### src/rtl/display_driver_iceqman.sv
// display_driver_iceqman
// Four-digit multiplexed seven-segment driver. Each digit is lit for
// REFRESH_DIV cycles in turn: digit 0, 1, 2, 3, then back to 0. A load
// strobe captures a 16-bit word for display.
//
// Build option: define DISPLAY_DECIMAL_EN to show the word in decimal.
// A double-dabble engine then converts it over 17 cycles, holding busy high.
// Values above 9999 show as four dashes. Without the macro the word is
// shown in hex, is written on the load edge, and busy stays low.
module display_driver_iceqman #(
  parameter int unsigned REFRESH_DIV = 50000
) (
  input  logic        clock,
  input  logic        reset,
  input  logic [15:0] value,
  input  logic        load,
  output logic [3:0]  anode,
  output logic [6:0]  segments,
  output logic        busy
);

  // Last count before the scan moves to the next digit.
  // With REFRESH_DIV=1 this is 0, so the digit index advances every cycle.
  localparam logic [15:0] DIV_LAST = 16'(REFRESH_DIV - 1);

  logic [15:0] cnt_q, cnt_d;
  logic [1:0]  idx_q, idx_d;
  logic [15:0] digits_q, digits_d;
  logic [3:0]  dash_q, dash_d;
  logic [3:0]  cur_digit;

  // Refresh timer and digit index.
  // These are never touched by a load, so new digits show on the lit digit.
  always_comb begin
    cnt_d = cnt_q + 16'd1;
    idx_d = idx_q;
    if (cnt_q == DIV_LAST) begin
      cnt_d = 16'd0;
      idx_d = idx_q + 2'd1;
    end
  end

`ifdef DISPLAY_DECIMAL_EN

  localparam logic [1:0] S_IDLE  = 2'd0;
  localparam logic [1:0] S_SHIFT = 2'd1;
  localparam logic [1:0] S_DONE  = 2'd2;

  logic [1:0]  state_q, state_d;
  logic [15:0] shift_q, shift_d;
  logic [19:0] bcd_q, bcd_d;
  logic [19:0] bcd_adj;
  logic [3:0]  iter_q, iter_d;
  logic        busy_q, busy_d;

  // Double-dabble correction: add 3 to each BCD nibble of 5 or more.
  // This runs before the shift so the nibble carries correctly into the next decade.
  always_comb begin
    bcd_adj = bcd_q;
    for (int n = 0; n < 5; n++) begin
      if (bcd_q[n*4 +: 4] >= 4'd5) begin
        bcd_adj[n*4 +: 4] = bcd_q[n*4 +: 4] + 4'd3;
      end
    end
  end

  // Conversion FSM. The display registers change only in DONE, so an
  // aborted or ignored conversion never leaves partial digits.
  always_comb begin
    state_d  = state_q;
    shift_d  = shift_q;
    bcd_d    = bcd_q;
    iter_d   = iter_q;
    busy_d   = busy_q;
    digits_d = digits_q;
    dash_d   = dash_q;
    case (state_q)
      S_IDLE: begin
        if (load) begin
          shift_d = value;
          bcd_d   = 20'd0;
          iter_d  = 4'd0;
          busy_d  = 1'b1;
          state_d = S_SHIFT;
        end
      end
      S_SHIFT: begin
        {bcd_d, shift_d} = {bcd_adj, shift_q} << 1;
        iter_d = iter_q + 4'd1;
        if (iter_q == 4'd15) begin
          state_d = S_DONE;
        end
      end
      S_DONE: begin
        if (bcd_q[19:16] != 4'd0) begin
          dash_d = 4'hF;
        end else begin
          digits_d = bcd_q[15:0];
          dash_d   = 4'h0;
        end
        busy_d  = 1'b0;
        state_d = S_IDLE;
      end
      default: begin
        busy_d  = 1'b0;
        state_d = S_IDLE;
      end
    endcase
  end

  // Conversion registers. A reset abandons any conversion in flight.
  always_ff @(posedge clock) begin
    if (reset) begin
      state_q <= S_IDLE;
      shift_q <= 16'd0;
      bcd_q   <= 20'd0;
      iter_q  <= 4'd0;
      busy_q  <= 1'b0;
    end else begin
      state_q <= state_d;
      shift_q <= shift_d;
      bcd_q   <= bcd_d;
      iter_q  <= iter_d;
      busy_q  <= busy_d;
    end
  end

  assign busy = busy_q;

`else

  // Hex capture. A load writes all four nibbles directly, since the driver is never busy.
  always_comb begin
    digits_d = digits_q;
    dash_d   = dash_q;
    if (load) begin
      digits_d = value;
      dash_d   = 4'h0;
    end
  end

  assign busy = 1'b0;

`endif

  // Scan position and displayed digits.
  always_ff @(posedge clock) begin
    if (reset) begin
      cnt_q    <= 16'd0;
      idx_q    <= 2'd0;
      digits_q <= 16'd0;
      dash_q   <= 4'h0;
    end else begin
      cnt_q    <= cnt_d;
      idx_q    <= idx_d;
      digits_q <= digits_d;
      dash_q   <= dash_d;
    end
  end

  // Active-low anode select: only the digit being scanned is driven low.
  always_comb begin
    anode        = 4'b1111;
    anode[idx_q] = 1'b0;
  end

  // Glyph decode for the lit digit, active-low, ordered {g,f,e,d,c,b,a}.
  always_comb begin
    cur_digit = digits_q[{idx_q, 2'b00} +: 4];
    case (cur_digit)
      4'h0:    segments = 7'b1000000;
      4'h1:    segments = 7'b1111001;
      4'h2:    segments = 7'b0100100;
      4'h3:    segments = 7'b0110000;
      4'h4:    segments = 7'b0011001;
      4'h5:    segments = 7'b0010010;
      4'h6:    segments = 7'b0000010;
      4'h7:    segments = 7'b1111000;
      4'h8:    segments = 7'b0000000;
      4'h9:    segments = 7'b0010000;
      4'hA:    segments = 7'b0001000;
      4'hB:    segments = 7'b0000011;
      4'hC:    segments = 7'b1000110;
      4'hD:    segments = 7'b0100001;
      4'hE:    segments = 7'b0000110;
      default: segments = 7'b0001110;
    endcase
    if (dash_q[idx_q]) begin
      segments = 7'b0111111;
    end
  end

endmodule

### config.mk
export PLATFORM = asap7
export DESIGN_NAME = display_driver_iceqman
export DESIGN_NICKNAME = d
export VERILOG_FILES = /design/src/rtl/display_driver_iceqman.sv
export SDC_FILE = /design/constraint.sdc
export NUM_CORES = 1
export LEC_CHECK = 0
export ABC_CLOCK_PERIOD_IN_PS = 400
export BUFFER_PORTS_ARGS = -buffer_cell BUFx3_ASAP7_75t_R
export CAP_MARGIN = 10
export CORE_MARGIN = 2
export CORE_UTILIZATION = 57
export CORNER = TC
export CTS_CLUSTER_SIZE = 8
export DETAILED_ROUTE_END_ITERATION = 7
export PLACE_DENSITY = 0.81
export RECOVER_POWER = 100
export SETUP_SLACK_MARGIN = 20.0
export SLEW_MARGIN = 15
export SYNTH_ARGS = -nofsm -noshare
export SYNTH_HDL_FRONTEND = slang
export SYNTH_SLANG_ARGS = --single-unit
export TNS_END_PERCENT = 5
### constraint.sdc
# times in ps, capacitances in fF
create_clock -name clock -period 400 [get_ports clock]
set_input_delay 0 -clock clock [delete_from_list [all_inputs] [get_ports clock]]
set_output_delay 0 -clock clock [all_outputs]
set_load 0.5 [all_outputs]
Yosys cells after proc, flatten, opt, wreduce, memory -nomap -nowiden --
Memories as Yosys holds them, arrays and structs flattened. Cells that the tools add are included.
Storage, ports and cells: flip-flop bits (word level) 34, latch bits 0, RAM bits 0, ROM bits 112, bits of input ports 19, output and inout port bits 12, word-level logic and storage cells 18, memories kept 1
Operators by class: $add $sub $neg 2, $mul 0, div/mod/pow operators 0, $lt $le $gt $ge 2, equality and inequality tests 1, shifts and indexed selects 1, muxes and demuxes 5, bitwise gates (word level) 1, reductions and logical operators 2
Memories:
- (no name shown) | words 16, width 7, rd ports 1, clocked after memory_dff 0, write ports 0, line 170 | case (cur_digit)
Operators with widths (count):
- adder 16 x 1 -> 16 bit, second input constant | 1
- == test 16 bit, second input constant | 1
- variable part select 16 x 5 -> 4 bit | 1
- two-way mux 7 bit | 1
- inverter 4 bit | 1
- less-than comparator 2 x 3 -> 1 bit, second input constant | 1
- adder 2 x 1 -> 2 bit, second input constant | 1
- binary-select mux 1 bit (select 2 bit) | 1
- demux 1 bit (select 2 bit) | 1
- greater-or-equal comparator 2 x 1 -> 1 bit, second input constant | 1
- two-way mux 1 bit | 2
- OR reduction 2 bit | 1
- logical AND 1 bit | 1

Longest topological paths before layout --
Gate-level depths: netlist of run 1.
depth after elaboration 5, depth in mapped cells 7, gate-level depth less buffers 5

Worst setup path after synthesis of run 1 --
OpenSTA, ideal clock, no wires.
kind flip-flop to flip-flop, from register cnt_q[0], to register cnt_q[15], library setup time 14.2 ps, data arrival time 288.2 ps, required time 385.8 ps, setup slack 97.6 ps, stages on the path, launching flop included 6, path buffers 0, clock period less this slack 302.4 ps, cell sequence DFFHQNx1 -> OR5x1 -> OR5x1 -> OR4x1 -> XOR2x2 -> AND2x4
Between the ends: cells in the longest elaborated chain, start to end 2, elaborated cells on any way between the ends 3, those cells by class add/sub: 1; eq/ne: 1; reduce/logical: 1
Ends and longest elaborated chain:
- start, declared | line 26 | logic [15:0] cnt_q, cnt_d;
- start signal, assigned | line 154 | cnt_q <= cnt_d;
- branches (longest 2 deep; another with adder 16 x 1 -> 16 bit)
Several ways; the timed one is not identified. A chain may end at the register's enable or synchronous reset.

Worst setup path after layout of run 1 --
from register idx_q[0], to output port segments[3]
Between the ends: cells in the longest elaborated chain, start to end 3, elaborated cells on any way between the ends 5, those cells by class shift: 1; mux: 3; memory: 1
Ends and longest elaborated chain:
- start, declared | line 27 | logic [1:0] idx_q, idx_d;
- start signal, assigned | line 155 | idx_q <= idx_d;
- variable part select 16 x 5 -> 4 bit / binary-select mux 1 bit (select 2 bit) (equally long branches) | line 169, 188
- memory read (16 x 7 bit) / two-way mux 1 bit (equally long branches)
- two-way mux 7 bit (*) | line 188 | if (dash_q[idx_q]) begin
- end, declared | line 18 | output logic [6:0] segments,
Mark *: on every way between the ends. The rest lies on a longest branch, timed or not. The select of a mux whose other input is x is not followed.

==> results of run 1 <==
cells in the final DEF (no fill, tap or decap), drive strengths merged, types with 4 or more instances in the layout:
cell type,instances
NOR2,4
OR3,5
AND4,5
AND2,10
OR2,9
BUF,69
OA211,25
AND3,17
OR4,7
INV,14
DFFHQN,34
NAND2,41
cells in the mapped netlist (all sizes together):
cell / count / area share
OR2: 9 / 0.030
AO21: 3 / 0.010
AND4: 5 / 0.020
NAND2: 41 / 0.14
AO22: 2 / 0.010
OAI21: 2 / 0.0090
AO211: 1 / 0.0090
OR5: 3 / 0.013
MAJ: 1 / 0.0050
OA22: 1 / 0.0056
DFFHQN: 34 / 0.38
BUF: 11 / 0.034
NOR2: 4 / 0.013
INV: 14 / 0.024
AND2: 10 / 0.036
AO221: 2 / 0.011
TIELO: 1 / 0.0017
XNOR2: 3 / 0.018
OR3: 5 / 0.017
OR4: 7 / 0.027
OA211: 25 / 0.11
XOR2: 2 / 0.012
AND3: 17 / 0.062
worst max-delay path, cell delays in order, from the launching register on:
cell,delay (ps)
DFFHQNx1,81
INVx1,36
OA211x2,53
NOR2x1,36
XNOR2x2,44
AO221x1,27
BUFx2,19
metrics by stage:
step	area, sq um	std cells	power, W	util	setup WS [ps]
4_1_cts	32.5	309	0.000234	0.750	28.6
6_report	32.4	309	0.000233	0.746	47.5
2_1_floorplan	26.0	203	0.000136	-	97.6
5_1_grt	32.4	309	0.000238	0.746	34.6
3_3_place_gp	29.1	269	0.000144	0.670	90.3
3_5_place_dp	29.1	269	0.000145	0.670	85.1
sequential cells by signal (all words and copies together), names as in the netlist:
| register | flops |
|---|---|
| cnt_q | 16 |
| digits_q | 16 |
| idx_q | 2 |
area by class of cell:
type                       instances  area (sq um)
multi-input combinational        143          14.6
tap                               48          1.40
sequential                        34          9.93
timing repair buffer              61          4.71
inverter                          14         0.612
tie                                1        0.0437
clock buffer                       8          1.12
fill                             209          11.0
worst min path at each step:
stage | from | end | slack [ps] | cells after the start
2_1_floorplan | value[0] | digits_q[0] | 19 | 1
3_3_place_gp | value[6] | digits_q[6] | 34 | 2
3_5_place_dp | value[4] | digits_q[4] | 34 | 2
4_1_cts | value[11] | digits_q[11] | 5 | 4
5_1_grt | value[12] | digits_q[12] | 4 | 4
6_report | value[11] | digits_q[11] | 5 | 4
power by group through the flow:
stage / logic [W] / clock network (W) / registers, W
after global routing: 0.0000391 / 0.0000912 / 0.000108
after global placement: 0.0000320 / 0 / 0.000112
after CTS: 0.0000380 / 0.0000884 / 0.000108
after detailed placement: 0.0000328 / 0 / 0.000112
final: 0.0000373 / 0.0000884 / 0.000108
after floorplan: 0.0000244 / 0 / 0.000112
routing by layer:
layer,vias up,global-route usage,part of all wire
M7,-,0,0
M6,0,0,0
M5,0,0.0194,0.028
M4,18,0.0285,0.12
M3,114,0.109,0.48
M2,1045,0.114,0.38
M1,820,-,-
timing repair:
action | in CTS | in global routing
hold buffers | 32 | 0
hold endpoints to repair | 16 | 0
gates resized for setup | 0 | 1
endpoints found under the setup margin | 0 | 2
cell families after synthesis:
| logic type | count (synthesis) | synth area share |
|---|---|---|
| other | 1 | 0.00168 |
| xor gates and xnor gates | 5 | 0.0308 |
| and+or+nand+nor | 101 | 0.357 |
| adders and majority gates | 1 | 0.00504 |
| buffers and inverters | 25 | 0.0572 |
| AOI/OAI and AO/OA | 36 | 0.167 |
| DFF | 34 | 0.381 |
==> impl_metrics.ini, run 1 <==
[clock_tree]
clockBufferDepth = 2
htreeDepth = 2
cts_setup_buffers = 0
worstSkewPairLatency_ps = 54
cts_buffers = 5
clockRootBuffer = BUFx2
cts_tree = built
cts_sinks = 34
clk_pin_slew_ps = 35

[global_routing]
grt_overflow = 0
grt_pass1_vias = 1840
grt_pass1_wl_microns = 837
grt_start_max_net_pins = 33
track_usage = 0.0556

[die]
die_w_microns = 10.8
start_util = 0.599
core_sq_um = 43.4
io_pins = 31
row_count = 24
die_y_microns = 10.8
die_area_sq_um = 116

[worst_setup_path]
cp.required_ps = 400
reg2reg_from = cnt_q[0]
crit_type = flip-flop to output port
ff2ff_setup_slack_ps = 79
r2r-end = cnt_q[15]
crit_path_end = segments[3]
worst-path-max-fanout = 8
cp-start-kind = flip-flop
endpoint_kind = output port
cp_data_arrival_time_ps = 352
crit_start = idx_q[0]
r2r_cells = 5

[sta]
finalClockSkew_ps = 4.44
holdWs_ps = 5.27
post-route-min-period_ps = 352
final_hold_viol_count = 0
rsz0062_at_grt = no
fin_tns_setup_ps = 0
post-route-period-util = 0.881
setup_viol = 0
final-max-slew-violation-count = 0
slew_headroom = 0.203
fmax_ghz = 2.84
worst_slew_pin_slew_ps = 255

[detailed_routing]
wl_microns = 501
wl_m4_microns = 58
post-route-drc-count = 0
vias_per_cell = 6.46
avgRoutedWirePerCell_microns = 1.62
drtPass1Iterations = 6
vias = 1997
m3_length_microns = 239
wl_m2_microns = 188
ant_nets = 0
drt-initial-drc-count = 64

[placed_design]
gp_congestion = 0.526
io_buffers = 29
dpl.hpwl_microns = 356

[finish]
area_growth_pct = 24.5
diodes = 0
drive_gt1_frac = 0.502
nets = 279

[power]
leakagePower_nw = 28.6
p_sw_frac = 0.234
power_frac_seq = 0.461
clock_power_share = 0.379
powerDensity_mw_per_mm2 = 7200
ir_drop_uv = 2430
comb_power_share = 0.160
p_int_w = 0.000179
p_sw_w = 0.0000545

[run]
drv_cap = 0

[status]
run_status = completed

[synthesis]
ys_types = 26
synthCells = 203
syn_avg_cell_area_sq_um = 0.128
synth_seq_area_share = 0.381
yosys_register_bits = 34
synth.net_count = 222
yosys_warnings = 1
syn_area_sq_um = 26.0

[hold_path]
worstHoldPathType = input pin to flip-flop
No activity file was read; power rests on OpenSTA's default activity.
==> run 2: changes to the inputs <==
RECOVER_POWER = not set   (was 100)
==> run 2 against run 1 <==
Maximum frequency grew 0.21%; total power grew 0.45%; cell count is the same; utilization grew 0.37 points; non-clock buffer count is the same; clock power is essentially flat; die area is the same; design area grew 0.50%; hold slack is essentially flat; sequential power is essentially flat; clock skew is essentially flat.
==> impl_metrics.ini, run 2 (same netlist as run 1, synthesis figures left out) <==
[sta]
slew_headroom = 0.203
fin_tns_setup_ps = 0
final_hold_viol_count = 0
holdWs_ps = 5.27
post-route-period-util = 0.879
layout_setup_ws_ps = 48.3
setup_viol = 0
fmax_ghz = 2.84
rsz0062_at_grt = no
worst_slew_pin_slew_ps = 255
post-route-min-period_ps = 352
finalClockSkew_ps = 4.44
final-max-slew-violation-count = 0

[die]
die_area_sq_um = 116
io_pins = 31
row_count = 24
start_util = 0.599
core_sq_um = 43.4
die_y_microns = 10.8
die_w_microns = 10.8

[worst_setup_path]
critPathBufInv = 2
worstPathCellList = INVx1 > OA211x2 > NOR2x1 > XNOR2x2 > AO221x1 > BUFx3
cp_data_arrival_time_ps = 352
cp_slowest_cell = DFFHQNx1
worst-path-max-fanout = 8
cp_top_family = flip-flops
cp.required_ps = 400
cp-start-kind = flip-flop
crit_type = flip-flop to output port
ff2ff_setup_slack_ps = 79
slowest_delay_ps = 81
endpoint_kind = output port

[finish]
area_growth_pct = 25.1
mostFrequentLayoutCell = NAND2x1
diodes = 0
top_regs = cnt_q: 16 flops, digits_q: 16 flops, idx_q: 2 flops
fillers = 201
nets = 279
layout_common_cells = NAND2x1, BUFx2, DFFHQNx1
drive_gt1_frac = 0.502

[clock_tree]
clockRootBuffer = BUFx2
cts_sinks = 34
worstSkewPairLatency_ps = 54
clk_pin_slew_ps = 35
clockBufferDepth = 2
cts_tree = built
cts_buffers = 5
htreeDepth = 2

[placed_design]
dpl.hpwl_microns = 356
pre_cts_ws_ps = 85.1
io_buffers = 29
gp_congestion = 0.526

[detailed_routing]
m3_length_microns = 239
wl_m2_microns = 188
ant_nets = 0
dr.max_layer_used = M5
avgRoutedWirePerCell_microns = 1.62
vias = 1996
drt-initial-drc-count = 66
post-route-drc-count = 0
drtPass1Iterations = 6
vias_per_cell = 6.46
wl_microns = 501
wl_m4_microns = 57

[global_routing]
grt_pass1_vias = 1840
grt_pass1_wl_microns = 837
grt_overflow = 0
track_usage = 0.0556
grt_start_max_net_pins = 33

[power]
powerDensity_mw_per_mm2 = 7200
total_power_w = 0.000234
leakagePower_nw = 29.2
ir_drop_uv = 2440

[status]
run_status = completed

[hold_path]
worstHoldPathType = input pin to flip-flop

[run]
drv_cap = 0
run 2: cell types whose count changed in the layout (fill, tap and decap cells not counted):
cell | before | now
BUFx2 | 48 | 37
BUFx3 | 18 | 29
run 2: path summary, 6_finish.rpt:
path                  start           end  cells after the start
setup / recovery   idx_q[0]   segments[3]                      6
hold / removal    value[11]  digits_q[11]                      4
setup reg to reg   cnt_q[0]     cnt_q[15]                      5
hold reg to reg   cnt_q[14]     cnt_q[14]                      2
run 2: layer usage:
| metal | GRT usage | up-vias |
|---|---|---|
| M1 | - | 820 |
| M6 | 0 | 0 |
| M5 | 0.0194 | 0 |
| M3 | 0.109 | 114 |
| M2 | 0.114 | 1044 |
| M4 | 0.0285 | 18 |
| M7 | 0 | - |
run 2: report_power, final:
group | internal, W | leakage (nW) | total (W) | switching (W)
logic | 0.0000234 | 20.0 | 0.0000383 | 0.0000149
registers | 0.000104 | 7.65 | 0.000108 | 0.00000371
clock network | 0.0000523 | 1.50 | 0.0000884 | 0.0000361
total | 0.000180 | 29.2 | 0.000234 | 0.0000547
run 2: stage by stage:
step	area [sq um]	cells	utilization
floorplan	26.0	203	-
detailed placement	29.1	269	0.670
finish	32.5	309	0.750
global route	32.5	309	0.750
global placement	29.1	269	0.670
CTS	32.5	309	0.750
run 2: repair_timing:
| action | 4_1_cts | 5_1_grt |
|---|---|---|
| endpoints found under the hold margin | 16 | 0 |
| endpoints found under the setup margin | 0 | 2 |
| setup buffers | 0 | 0 |
| hold buffers | 32 | 0 |
| gates resized for setup | 0 | 1 |
run 2: area by class of cell:
class	instances	area [sq um]	share of cell area
Clock buffer	8	1.12	0.0345
Inverter	14	0.612	0.0188
Multi-Input combinational cell	143	14.6	0.448
Sequential cell	34	9.93	0.305
Tap cell	48	1.40	0.0430
Tie cell	1	0.0437	0.00134
Timing Repair Buffer	61	4.87	0.150
run 2: worst reg2reg max path: cells and delay by family, from the launching register on:
kind / cells / stage delay (ps)
AND/OR/NAND/NOR: 4 / 197
flip-flops: 1 / 76
XOR/XNOR: 1 / 37
==> run 3: changes to the inputs <==
CORE_UTILIZATION = 40   (was 57)
PLACE_DENSITY = not set   (was 0.81)
==> run 3 against run 2 <==
Via count down 4.0%; clock skew up 1.4 ps; wire length fell by 5.6%; maximum frequency shrank 1.9%; die area grew 26%; largest cell class unchanged; largest power group unchanged.
==> impl_metrics.ini, run 3 (same netlist as run 1, synthesis figures left out) <==
[sta]
fin_tns_setup_ps = 0
post-route-period-util = 0.897
setup_viol = 0
fmax_ghz = 2.79
holdWs_ps = 5.97
layout_setup_ws_ps = 41.3
final_hold_viol_count = 0
slew_headroom = 0.190
final-max-slew-violation-count = 0
post-route-min-period_ps = 359
finalClockSkew_ps = 5.83
rsz0062_at_grt = no
worst_slew_pin_slew_ps = 259

[die]
io_pins = 31
core_sq_um = 62.6
die_w_microns = 12.1
die_y_microns = 12.1
row_count = 29
start_util = 0.416
die_area_sq_um = 146

[global_routing]
track_usage = 0.0395
grt_start_max_net_pins = 33
grt_pass1_vias = 1811
grt_pass1_wl_microns = 783
grt_overflow = 0

[clock_tree]
cts_tree = built
clockRootBuffer = BUFx2
cts_buffers = 5
cts_setup_buffers = 0
clk_pin_slew_ps = 35
worstSkewPairLatency_ps = 53
clockBufferDepth = 2
cts_sinks = 34
htreeDepth = 2

[power]
power_frac_seq = 0.461
ir_drop_uv = 2120
p_sw_w = 0.0000535
clock_power_share = 0.377
p_int_w = 0.000180
p_sw_frac = 0.229
leakagePower_nw = 29.3
comb_power_share = 0.162
powerDensity_mw_per_mm2 = 7090

[finish]
fin_util = 0.526
fillers = 352
diodes = 0
top_regs = cnt_q: 16 flops, digits_q: 16 flops, idx_q: 2 flops
seqCellArea_sq_um = 9.91
layout_common_cells = NAND2x1, BUFx2, DFFHQNx1
finalNonFillerCells = 320
multi_input_area_sq_um = 14.6
nets = 280
mostFrequentLayoutCell = NAND2x1
area_growth_pct = 26.5
drive_gt1_frac = 0.500

[detailed_routing]
drtPass1Iterations = 4
wl_microns = 473
drt-initial-drc-count = 41
vias_per_cell = 5.99
post-route-drc-count = 0
vias = 1916
avgRoutedWirePerCell_microns = 1.48
ant_nets = 0

[worst_setup_path]
critPathBufInv = 1
cp_top_family = flip-flops
worst-path-max-fanout = 19
endpoint_kind = output port
cp_data_arrival_time_ps = 359
cp_slowest_cell = DFFHQNx1
worstPathCellList = NAND2x1 > OA211x2 > NOR2x1 > XNOR2x2 > AO221x1 > BUFx3
crit_type = flip-flop to output port
cp.required_ps = 400
cp-start-kind = flip-flop
slowest_delay_ps = 121

[status]
run_status = completed

[placed_design]
dp_cells = 280
pre_cts_ws_ps = 84.6
io_buffers = 29
gp_congestion = 0.525
dpl.hpwl_microns = 341

[run]
drv_cap = 0

[hold_path]
worstHoldPathType = input pin to flip-flop
-- run 3: cell types whose count changed in the layout (fill, tap and decap cells not counted), sizes merged --
cell	change
BUF	+1
-- run 3: layout make-up --
| type | count | area share |
|---|---|---|
| Clock buffer | 8 | 0.0341 |
| Inverter | 14 | 0.0186 |
| Multi-Input combinational cell | 143 | 0.443 |
| Sequential cell | 34 | 0.301 |
| Tap cell | 58 | 0.0514 |
| Tie cell | 1 | 0.00133 |
| Timing Repair Buffer | 62 | 0.151 |
-- run 3: per-layer routing --
metal	global-route usage	routed length [microns]	vias to the layer above	share of wire
M7	0	0	-	0
M5	0.0144	17	0	0.036
M1	-	-	822	-
M2	0.0868	209	1013	0.44
M3	0.0713	205	66	0.43
M4	0.0210	39	15	0.082
M6	0	0	0	0
-- run 3: final timing paths --
path	startpoint	to	slack, ps	depth (start not counted)
min reg2reg	cnt_q[14]	cnt_q[14]	70	2
min	value[11]	digits_q[11]	6	4
max	idx_q[1]	segments[3]	41	6
max reg2reg	cnt_q[0]	cnt_q[15]	76	5
-- run 3: worst reg2reg max path: cells and delay by family, from the launching register on --
family	cells	stage delay [ps]
xor gates and xnor gates	1	37
DFF	1	76
and+or+nand+nor	4	198
-- run 3: power groups by stage --
stage | Sequential, W | Combinational, W | Clock (W)
after floorplan | 0.000112 | 0.0000244 | 0
after CTS | 0.000108 | 0.0000379 | 0.0000885
after detailed placement | 0.000112 | 0.0000327 | 0
after global routing | 0.000108 | 0.0000399 | 0.0000912
final | 0.000108 | 0.0000378 | 0.0000878
after global placement | 0.000112 | 0.0000326 | 0
-- run 3: stage by stage --
stage          total power, W  cell area [sq um]
6_report             0.000233               32.9
5_1_grt              0.000239               32.9
4_1_cts              0.000234               32.9
3_5_place_dp         0.000145               29.5
3_3_place_gp         0.000145               29.5
2_1_floorplan        0.000136               26.0
-- run 3: repair_timing --
item                                   4_1_cts  5_1_grt
hold buffers                                32        0
endpoints found under the hold margin       16        0
gates resized for setup                      0        0
